===== src/rtl/udp_rx_parse.sv =====
// udp_rx_parse: receive-side Ethernet II / IPv4 (IHL=5) / UDP header parser.
// Works on the 16-bit window of the upstream byte shift stage. It checks the
// header, captures the source IP and UDP length, and forwards only the UDP
// payload bytes, so Ethernet padding never reaches the consumer.
// Optional build macro: RX_IP_FILTER_EN. When it is defined, frames whose IPv4
// destination differs from LOCAL_IP are dropped. When it is undefined, any
// destination address is accepted.
module udp_rx_parse #(
   parameter logic [15:0] LOCAL_PORT = 16'h1F90,
   parameter logic [31:0] LOCAL_IP   = 32'hC0A8_0102
) (
   input  logic        clk,
   input  logic        rst_n,
   input  logic        rx_valid,
   input  logic        rx_sof,
   input  logic        rx_eof,
   input  logic [15:0] win16,
   output logic [31:0] src_ip,
   output logic [15:0] udp_len,
   output logic        hdr_ok,
   output logic        pl_valid,
   output logic [7:0]  pl_data,
   output logic        pl_last,
   output logic        frame_drop
);

   typedef enum logic [2:0] {
      S_IDLE    = 3'd0,
      S_HDR     = 3'd1,
      S_PAYLOAD = 3'd2,
      S_DONE    = 3'd3,
      S_DROP    = 3'd4
   } state_t;

   state_t      state_reg;
   state_t      state_next;
   logic        vld_d1;
   logic        sof_d1;
   logic        eof_d1;
   logic [5:0]  idx_reg;
   logic [5:0]  cur_idx;
   logic [15:0] pl_cnt_reg;
   logic [15:0] pl_load;
   logic        hdr_fail;
   logic        hdr_ok_next;
   logic        pl_valid_next;
   logic        pl_last_next;
   logic        drop_next;

`ifdef RX_IP_FILTER_EN
   logic [15:0] dst_hi_reg;
`else
   logic        unused_ip_cfg;
   assign unused_ip_cfg = ^LOCAL_IP;
`endif

   // Index of the byte now sitting in win16[7:0]; a start-of-frame byte is always index 0
   assign cur_idx = sof_d1 ? 6'd0 : idx_reg;
   assign pl_load = udp_len - 16'd8;

   // Delay the strobe and framing flags by one clock so they line up with win16
   always_ff @(posedge clk or negedge rst_n) begin
      if (!rst_n) begin
         vld_d1 <= 1'b0;
         sof_d1 <= 1'b0;
         eof_d1 <= 1'b0;
      end else begin
         vld_d1 <= rx_valid;
         sof_d1 <= rx_valid & rx_sof;
         eof_d1 <= rx_valid & rx_eof;
      end
   end

   // Header field checks for the byte at cur_idx; only consulted while in HDR
   always_comb begin
      hdr_fail = 1'b0;
      case (cur_idx)
         6'd13:   hdr_fail = (win16 != 16'h0800);
         6'd14:   hdr_fail = (win16[7:0] != 8'h45);
         6'd23:   hdr_fail = (win16[7:0] != 8'h11);
`ifdef RX_IP_FILTER_EN
         6'd33:   hdr_fail = ({dst_hi_reg, win16} != LOCAL_IP);
`endif
         6'd37:   hdr_fail = (win16 != LOCAL_PORT);
         6'd39:   hdr_fail = (win16 < 16'd8);
         default: hdr_fail = 1'b0;
      endcase
   end

   // State register
   always_ff @(posedge clk or negedge rst_n) begin
      if (!rst_n) state_reg <= S_IDLE;
      else        state_reg <= state_next;
   end

   // Next-state logic; a start-of-frame byte restarts parsing from any state
   always_comb begin
      state_next = state_reg;
      if (vld_d1) begin
         if (sof_d1) begin
            state_next = eof_d1 ? S_IDLE : S_HDR;
         end else begin
            case (state_reg)
               S_HDR: begin
                  if (eof_d1)                state_next = S_IDLE;
                  else if (hdr_fail)         state_next = S_DROP;
                  else if (cur_idx == 6'd41) state_next = (pl_load == 16'd0) ? S_DONE : S_PAYLOAD;
               end
               S_PAYLOAD: begin
                  if (eof_d1)                    state_next = S_IDLE;
                  else if (pl_cnt_reg == 16'd1)  state_next = S_DONE;
               end
               S_DONE, S_DROP: begin
                  if (eof_d1) state_next = S_IDLE;
               end
               default: state_next = state_reg;
            endcase
         end
      end
   end

   // Output decode; results are registered so they land two clocks after rx_valid
   always_comb begin
      hdr_ok_next   = 1'b0;
      pl_valid_next = 1'b0;
      pl_last_next  = 1'b0;
      drop_next     = 1'b0;
      if (vld_d1) begin
         if (sof_d1) begin
            drop_next = eof_d1 || (state_reg == S_HDR) || (state_reg == S_PAYLOAD);
         end else begin
            case (state_reg)
               S_HDR: begin
                  if (cur_idx == 6'd41) begin
                     hdr_ok_next = 1'b1;
                     // Frame ended right after the header while payload was still owed
                     drop_next   = eof_d1 && (pl_load != 16'd0);
                  end else begin
                     drop_next   = eof_d1 || hdr_fail;
                  end
               end
               S_PAYLOAD: begin
                  pl_valid_next = 1'b1;
                  pl_last_next  = eof_d1 || (pl_cnt_reg == 16'd1);
                  drop_next     = eof_d1 && (pl_cnt_reg != 16'd1);
               end
               default: begin
                  drop_next = 1'b0;
               end
            endcase
         end
      end
   end

   // Byte index, header field captures and payload countdown
   always_ff @(posedge clk or negedge rst_n) begin
      if (!rst_n) begin
         idx_reg    <= 6'd0;
         pl_cnt_reg <= 16'd0;
         src_ip     <= 32'd0;
         udp_len    <= 16'd0;
`ifdef RX_IP_FILTER_EN
         dst_hi_reg <= 16'd0;
`endif
      end else if (vld_d1) begin
         if (cur_idx != 6'h3F) idx_reg <= cur_idx + 6'd1;
         if (state_reg == S_HDR) begin
            if (cur_idx == 6'd27) src_ip[31:16] <= win16;
            if (cur_idx == 6'd29) src_ip[15:0]  <= win16;
`ifdef RX_IP_FILTER_EN
            if (cur_idx == 6'd31) dst_hi_reg    <= win16;
`endif
            if (cur_idx == 6'd39) udp_len       <= win16;
            if (cur_idx == 6'd41) pl_cnt_reg    <= pl_load;
         end else if (state_reg == S_PAYLOAD && !sof_d1) begin
            pl_cnt_reg <= pl_cnt_reg - 16'd1;
         end
      end
   end

   // Registered outputs; pl_data holds the last forwarded byte between strobes
   always_ff @(posedge clk or negedge rst_n) begin
      if (!rst_n) begin
         hdr_ok     <= 1'b0;
         pl_valid   <= 1'b0;
         pl_last    <= 1'b0;
         frame_drop <= 1'b0;
         pl_data    <= 8'd0;
      end else begin
         hdr_ok     <= hdr_ok_next;
         pl_valid   <= pl_valid_next;
         pl_last    <= pl_last_next;
         frame_drop <= drop_next;
         if (pl_valid_next) pl_data <= win16[7:0];
      end
   end

endmodule


===== config.mk =====
export PLATFORM = ihp-sg13g2
export DESIGN_NAME = udp_rx_parse
export DESIGN_NICKNAME = d
export VERILOG_FILES = /design/src/rtl/udp_rx_parse.sv
export SDC_FILE = /design/constraint.sdc
export NUM_CORES = 1
export LEC_CHECK = 0
export BUFFER_PORTS_ARGS = -buffer_cell sg13g2_buf_2
export CORE_MARGIN = 18
export CORE_UTILIZATION = 35
export DETAILED_ROUTE_END_ITERATION = 16
export PLACE_DENSITY = 0.58
export REMOVE_ABC_BUFFERS = 1
export SYNTH_ARGS = -nofsm -noshare
export SYNTH_HDL_FRONTEND = slang
export SYNTH_SLANG_ARGS = --single-unit

===== constraint.sdc =====
create_clock -name clk -period 3.8 [get_ports clk]
set_input_delay 0.19 -clock clk [delete_from_list [all_inputs] [get_ports clk]]
set_output_delay 0.19 -clock clk [all_outputs]
set_load 0.005 [all_outputs]

==> metrics.cfg, run 1 <==
[run_status]
status = finished with violations
violations = fanout limit

[sta]
drv_fanout = 1
slew_violations = 0
period_needed_ns = 1.798
setup_tns_ns = 0
setup_slack_ns = 2.002
tightest_slew_ns = 0.3649
skew_ns = 0.007828
fmax_ghz = 0.5560
period_share = 0.4733
hold_violations = 0
setup_viol = 0
slew_headroom = 0.8545
rsz0062_at_grt = no

[placed_design]
gp_congestion = 0.5427
hpwl_um = 12920
dpl_worst_slack_ns = 1.998
io_buffers = 80

[global_route]
gr-total-overflow = 0
grt_pass1_wl_um = 25960
grt_pass1_vias = 3711
antenna_found_initial = 0
grt_usage = 0.06531
grt_start_max_net_pins = 17

[yosys]
syn_area_um2 = 8081
synth_compound_area_frac = 0.09514
yosysSeqAreaShare = 0.5335
synthMuxAreaShare = 0.1257
yosys.area.top_type_share = 0.5335
synth_cells = 436
synth_xor_area_frac = 0.01976
yosys.area_share.simple = 0.1738
synth_area_leaders = dfrbpq_1 (53%), mux2_1 (13%), o21ai_1 (4.5%)
ys_types = 32
ys_warn_count = 1
synth_comb_area_leader = simple AND/OR/NAND/NOR gates
synth-seq-cells = 88
avgSynthCellArea_um2 = 18.54
yosysTopAreaCell = dfrbpq_1

[clock_tree]
postCtsSetupRepairBufs = 0
htreeDepth = 4
clock_path_buffers = 2
numClockSinks = 88
cts_resized = 0
cts-buffers-inserted = 17
clkTransAtPathRegs_ns = 0.03
clk_latency_ns = 0.30
cts_tree = done
cts_root_buf = buf_8

[finish]
nets = 561
area_growth_pct = 18.37
largest_reg_flops = 32
drive_above_1_share = 0.1850
mostFrequentLayoutCells = dfrbpq_1 (88), buf_2 (80), mux2_1 (56)
antenna_cells = 0
layout_commonest_cell = dfrbpq_1

[setup_path]
worstSetupPathType = flop to flop
cp_max_fo = 8
cp-start-kind = flop
end_kind = flop
crit_arrival_ns = 1.97
critical_path_required_ns = 3.97

[floorplanning]
initial_utilization = 0.3614
die_h_um = 188.0
core_um2 = 22360
dieArea_um2 = 35330
num_io_pins = 81
rows = 39
fp.dieW_um = 188.0
taps = 0

[detailed_routing]
first_pass_iters = 4
wirelength_um = 16770
via_count = 3572
drt_first_iter_violations = 148
vias_per_cell = 6.542
drcViolationCount = 0
final_antenna_net_count = 0
wire_per_inst_um = 30.71

[flow_run]
drv_cap = 0

[power]
ir_drop_v = 0.003083
p_leak_uw = 0.8670
powerDensity_nw_per_um2 = 313.3

[worst_hold_path]
hp-class = primary input to flop

-- cells by family after synthesis --
kind of cell | after synthesis
compound gates | 79
xor+xnor | 11
buf+inv | 52
flops | 88
mux | 56
simple gates | 150
-- timing repair --
item	4_1_cts	5_1_grt
endpoints found under the hold margin	1	0
hold buffers	1	0
setup endpoints to repair	0	0
-- power breakdown --
group / total (uW) / switching [uW] / internal (uW)
Sequential: 1570 / 110 / 1460
Combinational: 493 / 276 / 218
Clock: 932 / 295 / 636
-- through the flow --
step | hold slack, ns | std cells | power, uW | area (um^2) | utilization
after detailed placement | 0.2861 | 520 | 2074 | 8756 | 0.3916
after CTS | 0.02951 | 546 | 3014 | 9566 | 0.4278
after floorplan | 0.2222 | 404 | 1865 | 7769 | -
after global routing | 0.01423 | 546 | 3130 | 9566 | 0.4278
final | 0.03897 | 546 | 2997 | 9566 | 0.4278
after global placement | 0.2856 | 520 | 2066 | 8756 | 0.3916
-- cell type report --
type                       count  area (um^2)
clock buffer                  17        749.3
clock inverter                 8        43.55
fill                        1319        12800
inverter                      20        108.9
multi-input combinational    296         3349
sequential                    88         4311
timing repair buffer         117         1003
-- layer usage --
metal   vias to the layer above  routed length (um)  GRT usage
Metal1                     1826                   -          -
Metal2                     1683                8688     0.1611
Metal3                       63                7727     0.1063
Metal4                        0                 354          0
Metal5                        -                   0          0
-- synth_stat cells --
cell type	count
nor2b_1	14
or4_1	4
buf_1	16
xnor2_1	4
buf_2	10
nand2b_1	11
a21oi_1	20
a221oi_1	3
nor4_1	12
and2_1	7
and3_1	1
a21o_1	2
or2_1	1
dfrbpq_1	88
nor3_1	9
mux2_1	56
xor2_1	7
buf_8	2
nor4_2	2
a21oi_2	1
buf_4	4
nor3_2	1
nand3b_1	2
a22oi_1	13
and4_1	5
nand2_1	37
nand4_1	14
or3_1	2
nand3_1	8
inv_1	20
o21ai_1	40
nor2_1	20
-- critical path, cell delays in order, from the launching register on --
cell	delay (ns)
dfrbpq_1	0.23
nor2b_1	0.25
nand4_1	0.27
a22oi_1	0.30
buf_1	0.23
buf_1	0.19
a21oi_1	0.11
a21oi_1	0.08
-- worst paths after layout --
kind | slack (ns) | depth (start not counted) | endpoint | startpoint
max | 2.00 | 7 | pl_cnt_reg[6] | idx_reg[0]
min | 0.04 | 2 | eof_d1 | rx_eof
max reg2reg | 2.00 | 7 | pl_cnt_reg[6] | idx_reg[0]
min reg2reg | 0.30 | 2 | src_ip[11] | src_ip[11]
max in group asynchronous | 2.77 | 5 | pl_data[3] | rst_n
min in group asynchronous | 0.09 | 1 | eof_d1 | rst_n
Note: power is estimated with default switching activity, not from simulation.
==> run 2, diff against run 1 <==
--- a/config.mk
+++ b/config.mk
@@ -5,11 +5,12 @@
 export SDC_FILE = /design/constraint.sdc
 export NUM_CORES = 1
 export LEC_CHECK = 0
+export ABC_AREA = 1
 export BUFFER_PORTS_ARGS = -buffer_cell sg13g2_buf_2
 export CORE_MARGIN = 18
 export CORE_UTILIZATION = 35
 export DETAILED_ROUTE_END_ITERATION = 16
-export PLACE_DENSITY = 0.58
+export PLACE_DENSITY = 0.6
 export REMOVE_ABC_BUFFERS = 1
 export SYNTH_ARGS = -nofsm -noshare
 export SYNTH_HDL_FRONTEND = slang
==> constraint.sdc (replaced) <==
create_clock -name clk -period 1.5 [get_ports clk]
set_input_delay 0.075 -clock clk [delete_from_list [all_inputs] [get_ports clk]]
set_output_delay 0.075 -clock clk [all_outputs]
set_load 0.005 [all_outputs]
==> run 2 against run 1 <==
The run still ends with fanout limit unresolved. Die area increased by 0.93%. Critical path depth increased by 3. Via count increased by 16%. Register-to-register slack got worse by 2.0 ns. Cell area increased by 5.9%. Routed wire length increased by 5.7%. Largest cell class unchanged. Largest power group unchanged.
==> metrics.cfg, run 2 <==
[yosys]
yosysTopAreaCell = dfrbpq_1  ; unchanged
yosysMostFrequentCell = nand2_1  ; was dfrbpq_1
ys_warn_count = 1  ; unchanged
synth_commonest_cells = nand2_1 (105), dfrbpq_1 (88), o21ai_1 (82)  ; was dfrbpq_1 (88), mux2_1 (56), o21ai_1 (40)
yosys.area.top_type_share = 0.5274  ; was 0.5335
synth_flop_cell = dfrbpq_1  ; unchanged
synth-seq-cells = 88  ; unchanged
avgSynthCellArea_um2 = 14.97  ; was 18.54 um^2
ys_types = 28  ; was 32
synth_cells = 546  ; was 436
yosysSeqAreaShare = 0.5274  ; was 0.5335
synth_area_leaders = dfrbpq_1 (53%), nand2_1 (9.3%), o21ai_1 (9.1%)  ; was dfrbpq_1 (53%), mux2_1 (13%), o21ai_1 (4.5%)
syn_area_um2 = 8174  ; was 8081 um^2

[finish]
antenna_cells = 0  ; unchanged
final_cells = 712  ; was 546
layout_commonest_cell = nand2_1  ; was dfrbpq_1
mostFrequentLayoutCells = nand2_1 (103), dfrbpq_1 (87), buf_2 (86)  ; was dfrbpq_1 (88), buf_2 (80), mux2_1 (56)
area_growth_pct = 23.93  ; was 18.37%
post-route-util = 0.4403  ; was 0.4278
largest_reg_flops = 32  ; unchanged
nFillCells = 1420  ; was 1319
drive_above_1_share = 0.1966  ; was 0.1850
nets = 727  ; was 561

[placed_design]
dpl_worst_slack_ns = 0.06723  ; was 1.998 ns
io_buffers = 80  ; unchanged
hpwl_um = 14080  ; was 12920 um
gp_congestion = 0.5183  ; was 0.5427
dp_cells = 674  ; was 520

[global_route]
busiest_layer = Metal2  ; unchanged
gr-usage-metal3 = 0.1122  ; was 0.1063
grt_start_max_net_pins = 17  ; unchanged
gr-total-overflow = 0  ; unchanged
grt_pass1_vias = 4145  ; was 3711
grtUsagemetal4 = 0.0007494  ; was 0
grt_usage = 0.06689  ; was 0.06531
antenna_found_initial = 0  ; unchanged
metal2_usage = 0.1599  ; was 0.1611
grt_pass1_wl_um = 27250  ; was 25960 um

[detailed_routing]
vias_per_cell = 5.831  ; was 6.542
wirelength_um = 17730  ; was 16770 um
via_count = 4152  ; was 3572
final_antenna_net_count = 0  ; unchanged
first_pass_iters = 6  ; was 4
drt_first_iter_violations = 193  ; was 148
drcViolationCount = 0  ; unchanged
wire_per_inst_um = 24.90  ; was 30.71 um

[floorplanning]
rows = 40  ; was 39
taps = 0  ; unchanged
fp.dieW_um = 188.8  ; was 188.0 um
die_h_um = 188.8  ; was 188.0 um
initial_utilization = 0.3553  ; was 0.3614
num_io_pins = 81  ; unchanged
core_um2 = 23010  ; was 22360 um^2
dieArea_um2 = 35650  ; was 35330 um^2

[sta]
tightest_slew_ns = 0.2556  ; was 0.3649 ns
period_needed_ns = 1.454  ; was 1.798 ns
slew_headroom = 0.8980  ; was 0.8545
slew_violations = 0  ; unchanged
setup_slack_ns = 0.04592  ; was 2.002 ns
period_share = 0.9694  ; was 0.4733
hold_violations = 0  ; unchanged
skew_ns = 0.003012  ; was 0.007828 ns
setup_viol = 0  ; unchanged
rsz0062_at_grt = yes  ; was no
fmax_ghz = 0.6877  ; was 0.5560 GHz
drv_fanout = 1  ; unchanged

[setup_path]
crit_chain = inv_1 > nand4_1 > nor3_2 > buf_2 > nand4_1 > a21oi_2 > nand2_2 > nand2_1 > nand3_1 > nand2_1  ; was nor2b_1 > nand4_1 > a22oi_1 > buf_1 > buf_1 > a21oi_1 > a21oi_1
cp-start-kind = flop  ; unchanged
max_stage_delay_ns = 0.21  ; was 0.30 ns
worstSetupPathType = flop to flop  ; unchanged
end_kind = flop  ; unchanged
crit_slowest_cell = dfrbpq_1  ; was a22oi_1
crit_arrival_ns = 1.63  ; was 1.97 ns
cp_max_fo = 5  ; was 8
critical_path_required_ns = 1.67  ; was 3.97 ns

[clock_tree]
htreeDepth = 4  ; unchanged
cts_tree = done  ; unchanged
clk_latency_ns = 0.29  ; was 0.30 ns
clkTransAtPathRegs_ns = 0.03  ; about the same
cts-buffers-inserted = 17  ; unchanged
numClockSinks = 88  ; unchanged
cts_root_buf = buf_8  ; unchanged
clock_path_buffers = 2  ; unchanged

[run_status]
status = finished with violations  ; unchanged
violations = fanout limit  ; unchanged

[power]
p_int_uw = 5798  ; was 2316 uW
powerDensity_nw_per_um2 = 748.1  ; was 313.3 nW/um^2
p_leak_uw = 0.8646  ; was 0.8670 uW
ir_drop_v = 0.02370  ; was 0.003083 V
switchingPower_uw = 1779  ; was 680.4 uW
combPwrFrac = 0.178  ; was 0.165
swShare = 0.2348  ; was 0.2270
pwr-share-seq = 0.513  ; was 0.524
power.share.clock = 0.309  ; was 0.311

[worst_hold_path]
hp-class = primary input to async pin  ; was primary input to flop

[flow_run]
drv_cap = 0  ; unchanged

[run 2: cell count changes after synthesis, moves of 9 or more]
cell     delta
a21oi_1    +11
buf_1       -9
inv_1      +44
mux2_1     -56
nand2_1    +68
nand3_1    +19
nand4_1     -9
nor2_1     +34
nor4_1     -10
o21ai_1    +42
[run 2: worst max-delay path: cells and delay by family, from the launching register on]
kind	cells	cell delay, ns
simple gates	7	0.80
flops	1	0.21
compound gates	1	0.13
buf+inv	2	0.20
[run 2: logic make-up after synthesis]
family	after synthesis	share of synthesized area
compound gates	126	0.1454
buf+inv	88	0.07836
simple gates	242	0.2453
flops	88	0.5274
xor+xnor	2	0.003552
[run 2: power groups by stage]
| stage | logic [uW] | clock network [uW] | registers [uW] |
|---|---|---|---|
| finish | 1350 | 2340 | 3890 |
| detailed placement | 1320 | 0 | 3910 |
| global route | 1520 | 2460 | 3950 |
| CTS | 1330 | 2380 | 3890 |
| global placement | 1290 | 0 | 3910 |
| floorplan | 780 | 0 | 3840 |
[run 2: stage by stage]
step / hold WS, ns / power, uW / instance area, um^2 / setup TNS, ns
floorplan: 0.1072 / 4620 / 7936 / -11.49
global placement: 0.1811 / 5202 / 9177 / 0
detailed placement: 0.1825 / 5228 / 9177 / 0
CTS: 0.008754 / 7596 / 10020 / 0
global route: 0.0007880 / 7926 / 10130 / -0.06215
finish: 0.01587 / 7578 / 10130 / 0
[run 2: worst paths after layout]
kind,startpoint,endpoint,slack [ns],cells after the start
worst max-delay path,udp_len[6],state_reg[0],0.05,10
worst min-delay path,rst_n,udp_len[12],0.02,1
worst max register to register,udp_len[6],state_reg[0],0.05,10
worst min register to register,src_ip[10],src_ip[10],0.29,2
max in group asynchronous,rst_n,src_ip[6],0.96,3
min in group clk,win16[15],src_ip[15],0.02,3
[run 2: final cells by class]
class | count | area (um^2) | area share
sequential | 88 | 4313 | 0.4258
multi-input combinational | 370 | 3239 | 0.3197
timing repair buffer | 162 | 1381 | 0.1363
clock buffer | 17 | 749.3 | 0.07397
inverter | 67 | 404.6 | 0.03994
clock inverter | 8 | 43.55 | 0.004299
[run 2: timing repair]
item	CTS	global route
setup endpoints to repair	0	20
hold endpoints to repair	3	0
gates resized for setup	0	13
hold buffers	3	0
setup buffers	0	10
[run 2: layer usage]
layer / vias to the layer above / routed length [um]
Metal3: 86 / 8097
Metal4: 0 / 511
Metal2: 1889 / 9122
Metal5: - / 0
Metal1: 2177 / -
==> run 3, diff against run 2 <==
--- a/config.mk
+++ b/config.mk
@@ -8,9 +8,9 @@
 export ABC_AREA = 1
 export BUFFER_PORTS_ARGS = -buffer_cell sg13g2_buf_2
 export CORE_MARGIN = 18
-export CORE_UTILIZATION = 35
+export CORE_UTILIZATION = 51
 export DETAILED_ROUTE_END_ITERATION = 16
-export PLACE_DENSITY = 0.6
+export PLACE_DENSITY = 0.81
 export REMOVE_ABC_BUFFERS = 1
 export SYNTH_ARGS = -nofsm -noshare
 export SYNTH_HDL_FRONTEND = slang
==> run 3 against run 2 <==
The run still ends with fanout limit unresolved. Power shrank 11%. Hold slack better by 0.0060 ns. Non-clock buffer count grew 4. Utilization up 19 points. Critical endpoint is now state_reg[2]. Critical path type unchanged.
==> metrics.cfg, run 3 (same netlist as run 2, synthesis figures left out) <==
[run_status]
status = finished with violations  ; unchanged
violations = fanout limit  ; unchanged

[finish]
layout_commonest_cell = nand2_1  ; unchanged
nets = 731  ; was 727
drive_above_1_share = 0.2221  ; was 0.1966
largest_reg_flops = 32  ; unchanged
area_growth_pct = 21.91  ; was 23.93%
antenna_cells = 0  ; unchanged
final_cells = 716  ; was 712
mostFrequentLayoutCells = nand2_1 (102), buf_2 (89), dfrbpq_1 (84)  ; was nand2_1 (103), dfrbpq_1 (87), buf_2 (86)

[placed_design]
gp_congestion = 0.5584  ; was 0.5183
hpwl_um = 13370  ; was 14080 um
dpl_worst_slack_ns = 0.05315  ; was 0.06723 ns
dp_cells = 665  ; was 674
io_buffers = 80  ; unchanged

[clock_tree]
htreeDepth = 4  ; unchanged
clk_latency_ns = 0.34  ; was 0.29 ns
cts-buffers-inserted = 17  ; unchanged
numClockSinks = 88  ; unchanged
clock_path_buffers = 2  ; unchanged
cts_tree = done  ; unchanged
clkTransAtPathRegs_ns = 0.04  ; was 0.03 ns
cts_root_buf = buf_4  ; was buf_8

[power]
switchingPower_uw = 1677  ; was 1779 uW
combPwrFrac = 0.217  ; was 0.178
p_leak_uw = 0.4256  ; was 0.8646 uW
swShare = 0.2482  ; was 0.2348
powerDensity_nw_per_um2 = 678.3  ; was 748.1 nW/um^2
pwr-share-seq = 0.574  ; was 0.513
ir_drop_v = 0.01327  ; was 0.02370 V
power.share.clock = 0.209  ; was 0.309
finalPower_uw = 6759  ; was 7578 uW
p_int_uw = 5081  ; was 5798 uW

[detailed_routing]
wire_per_inst_um = 24.20  ; was 24.90 um
vias_per_cell = 6.011  ; was 5.831
wirelength_um = 17330  ; was 17730 um
wl_metal2_um = 8676  ; was 9122 um
wl_metal4_um = 810  ; was 511 um
highest_layer = Metal5  ; was Metal4
via_count = 4304  ; was 4152
final_antenna_net_count = 0  ; unchanged
first_pass_iters = 5  ; was 6
dr_wl_metal3_um = 7832  ; was 8097 um
drcViolationCount = 0  ; unchanged
drt_first_iter_violations = 283  ; was 193

[sta]
slew_headroom = 0.8995  ; was 0.8980
period_needed_ns = 1.411  ; was 1.454 ns
tightest_slew_ns = 0.2519  ; was 0.2556 ns
period_share = 0.9409  ; was 0.9694
slew_violations = 0  ; unchanged
setup_slack_ns = 0.08871  ; was 0.04592 ns
drv_fanout = 1  ; unchanged
hold_violations = 0  ; unchanged
fmax_ghz = 0.7086  ; was 0.6877 GHz
skew_ns = 0.01065  ; was 0.003012 ns
setup_viol = 0  ; unchanged

[floorplanning]
taps = 0  ; unchanged
dieArea_um2 = 26440  ; was 35650 um^2
initial_utilization = 0.5191  ; was 0.3553
rows = 33  ; was 40
core_um2 = 15750  ; was 23010 um^2
die_h_um = 162.6  ; was 188.8 um
num_io_pins = 81  ; unchanged
fp.dieW_um = 162.6  ; was 188.8 um

[setup_path]
crit_arrival_ns = 1.62  ; was 1.63 ns
cp_max_fo = 3  ; was 5
cp-start-kind = flop  ; unchanged
worstSetupPathType = flop to flop  ; unchanged
critical_path_required_ns = 1.71  ; was 1.67 ns
end_kind = flop  ; unchanged

[global_route]
gr-total-overflow = 0  ; unchanged
grt_pass1_vias = 4263  ; was 4145
grt_pass1_wl_um = 27030  ; was 27250 um
grt_start_max_net_pins = 17  ; unchanged
antenna_found_initial = 0  ; unchanged
grt_usage = 0.08879  ; was 0.06689

[worst_hold_path]
hp-class = primary input to flop  ; was primary input to async pin

[flow_run]
drv_cap = 0  ; unchanged

[run 3: changes by cell type in the layout (fill, tap and decap cells not counted), moves of 3 or more]
cell,before,now
buf_2,86,89
buf_1,70,61
dfrbpq_2,1,4
nor2_1,53,50
dfrbpq_1,87,84
buf_16,16,0
nor2_2,7,10
dlygate4sd3_1,3,11
buf_8,1,18
[run 3: through the flow]
step,instance area [um^2],util,hold WS [ns],TNS [ns]
6_report,9965,0.6328,0.02188,0
2_1_floorplan,7936,-,0.1072,-11.49
5_1_grt,9965,0.6328,0.002985,-0.03872
3_5_place_dp,9116,0.5789,0.1811,0
4_1_cts,9714,0.6169,0.003426,0
3_3_place_gp,9116,0.5789,0.1793,0
[run 3: power groups by stage]
stage,registers [uW],clock network (uW),logic (uW)
6_report,3880,1410,1460
2_1_floorplan,3840,0,780
5_1_grt,3920,1530,1630
3_5_place_dp,3900,0,1300
3_3_place_gp,3890,0,1250
4_1_cts,3870,1440,1320
[run 3: final timing paths]
path	start	end	slack (ns)	cells past startpoint
worst max register to register	state_reg[1]	state_reg[2]	0.09	12
min in group asynchronous	rst_n	src_ip[0]	0.34	2
worst min register to register	src_ip[8]	src_ip[8]	0.29	2
max in group asynchronous	rst_n	pl_cnt_reg[13]	0.68	4
worst min-delay path	win16[0]	src_ip[0]	0.02	3
worst max-delay path	state_reg[1]	state_reg[2]	0.09	12
[run 3: worst max-delay path, cell delays in order (launching register included)]
cell and delay [ns]:
dfrbpq_2 0.21, inv_4 0.04, nor3_2 0.12, buf_1 0.11
buf_1 0.07, buf_1 0.07, buf_1 0.06, buf_1 0.08
nor2_2 0.05, nand3_1 0.05, nand3_1 0.16, nand2b_2 0.18
o21ai_1 0.10
[run 3: routing by layer]
metal | vias to the layer above | GRT usage
Metal5 | - | 0
Metal4 | 4 | 0.001379
Metal3 | 161 | 0.1490
Metal2 | 1957 | 0.2116
Metal1 | 2182 | -
[run 3: timing repair]
| item | CTS | global route |
|---|---|---|
| setup endpoints to repair | 0 | 49 |
| gates resized for setup | 0 | 29 |
| endpoints found under the hold margin | 22 | 1 |
| setup buffers | 0 | 16 |
| hold buffers | 10 | 1 |
[run 3: cell type report]
type,instances,area (um^2)
clock inverters,8,43.55
flip-flops and latches,88,4318
fillers,820,5782
multi-input cells,370,3279
clock buffers,17,391.9
repair buffers,166,1520
inverters,67,411.9
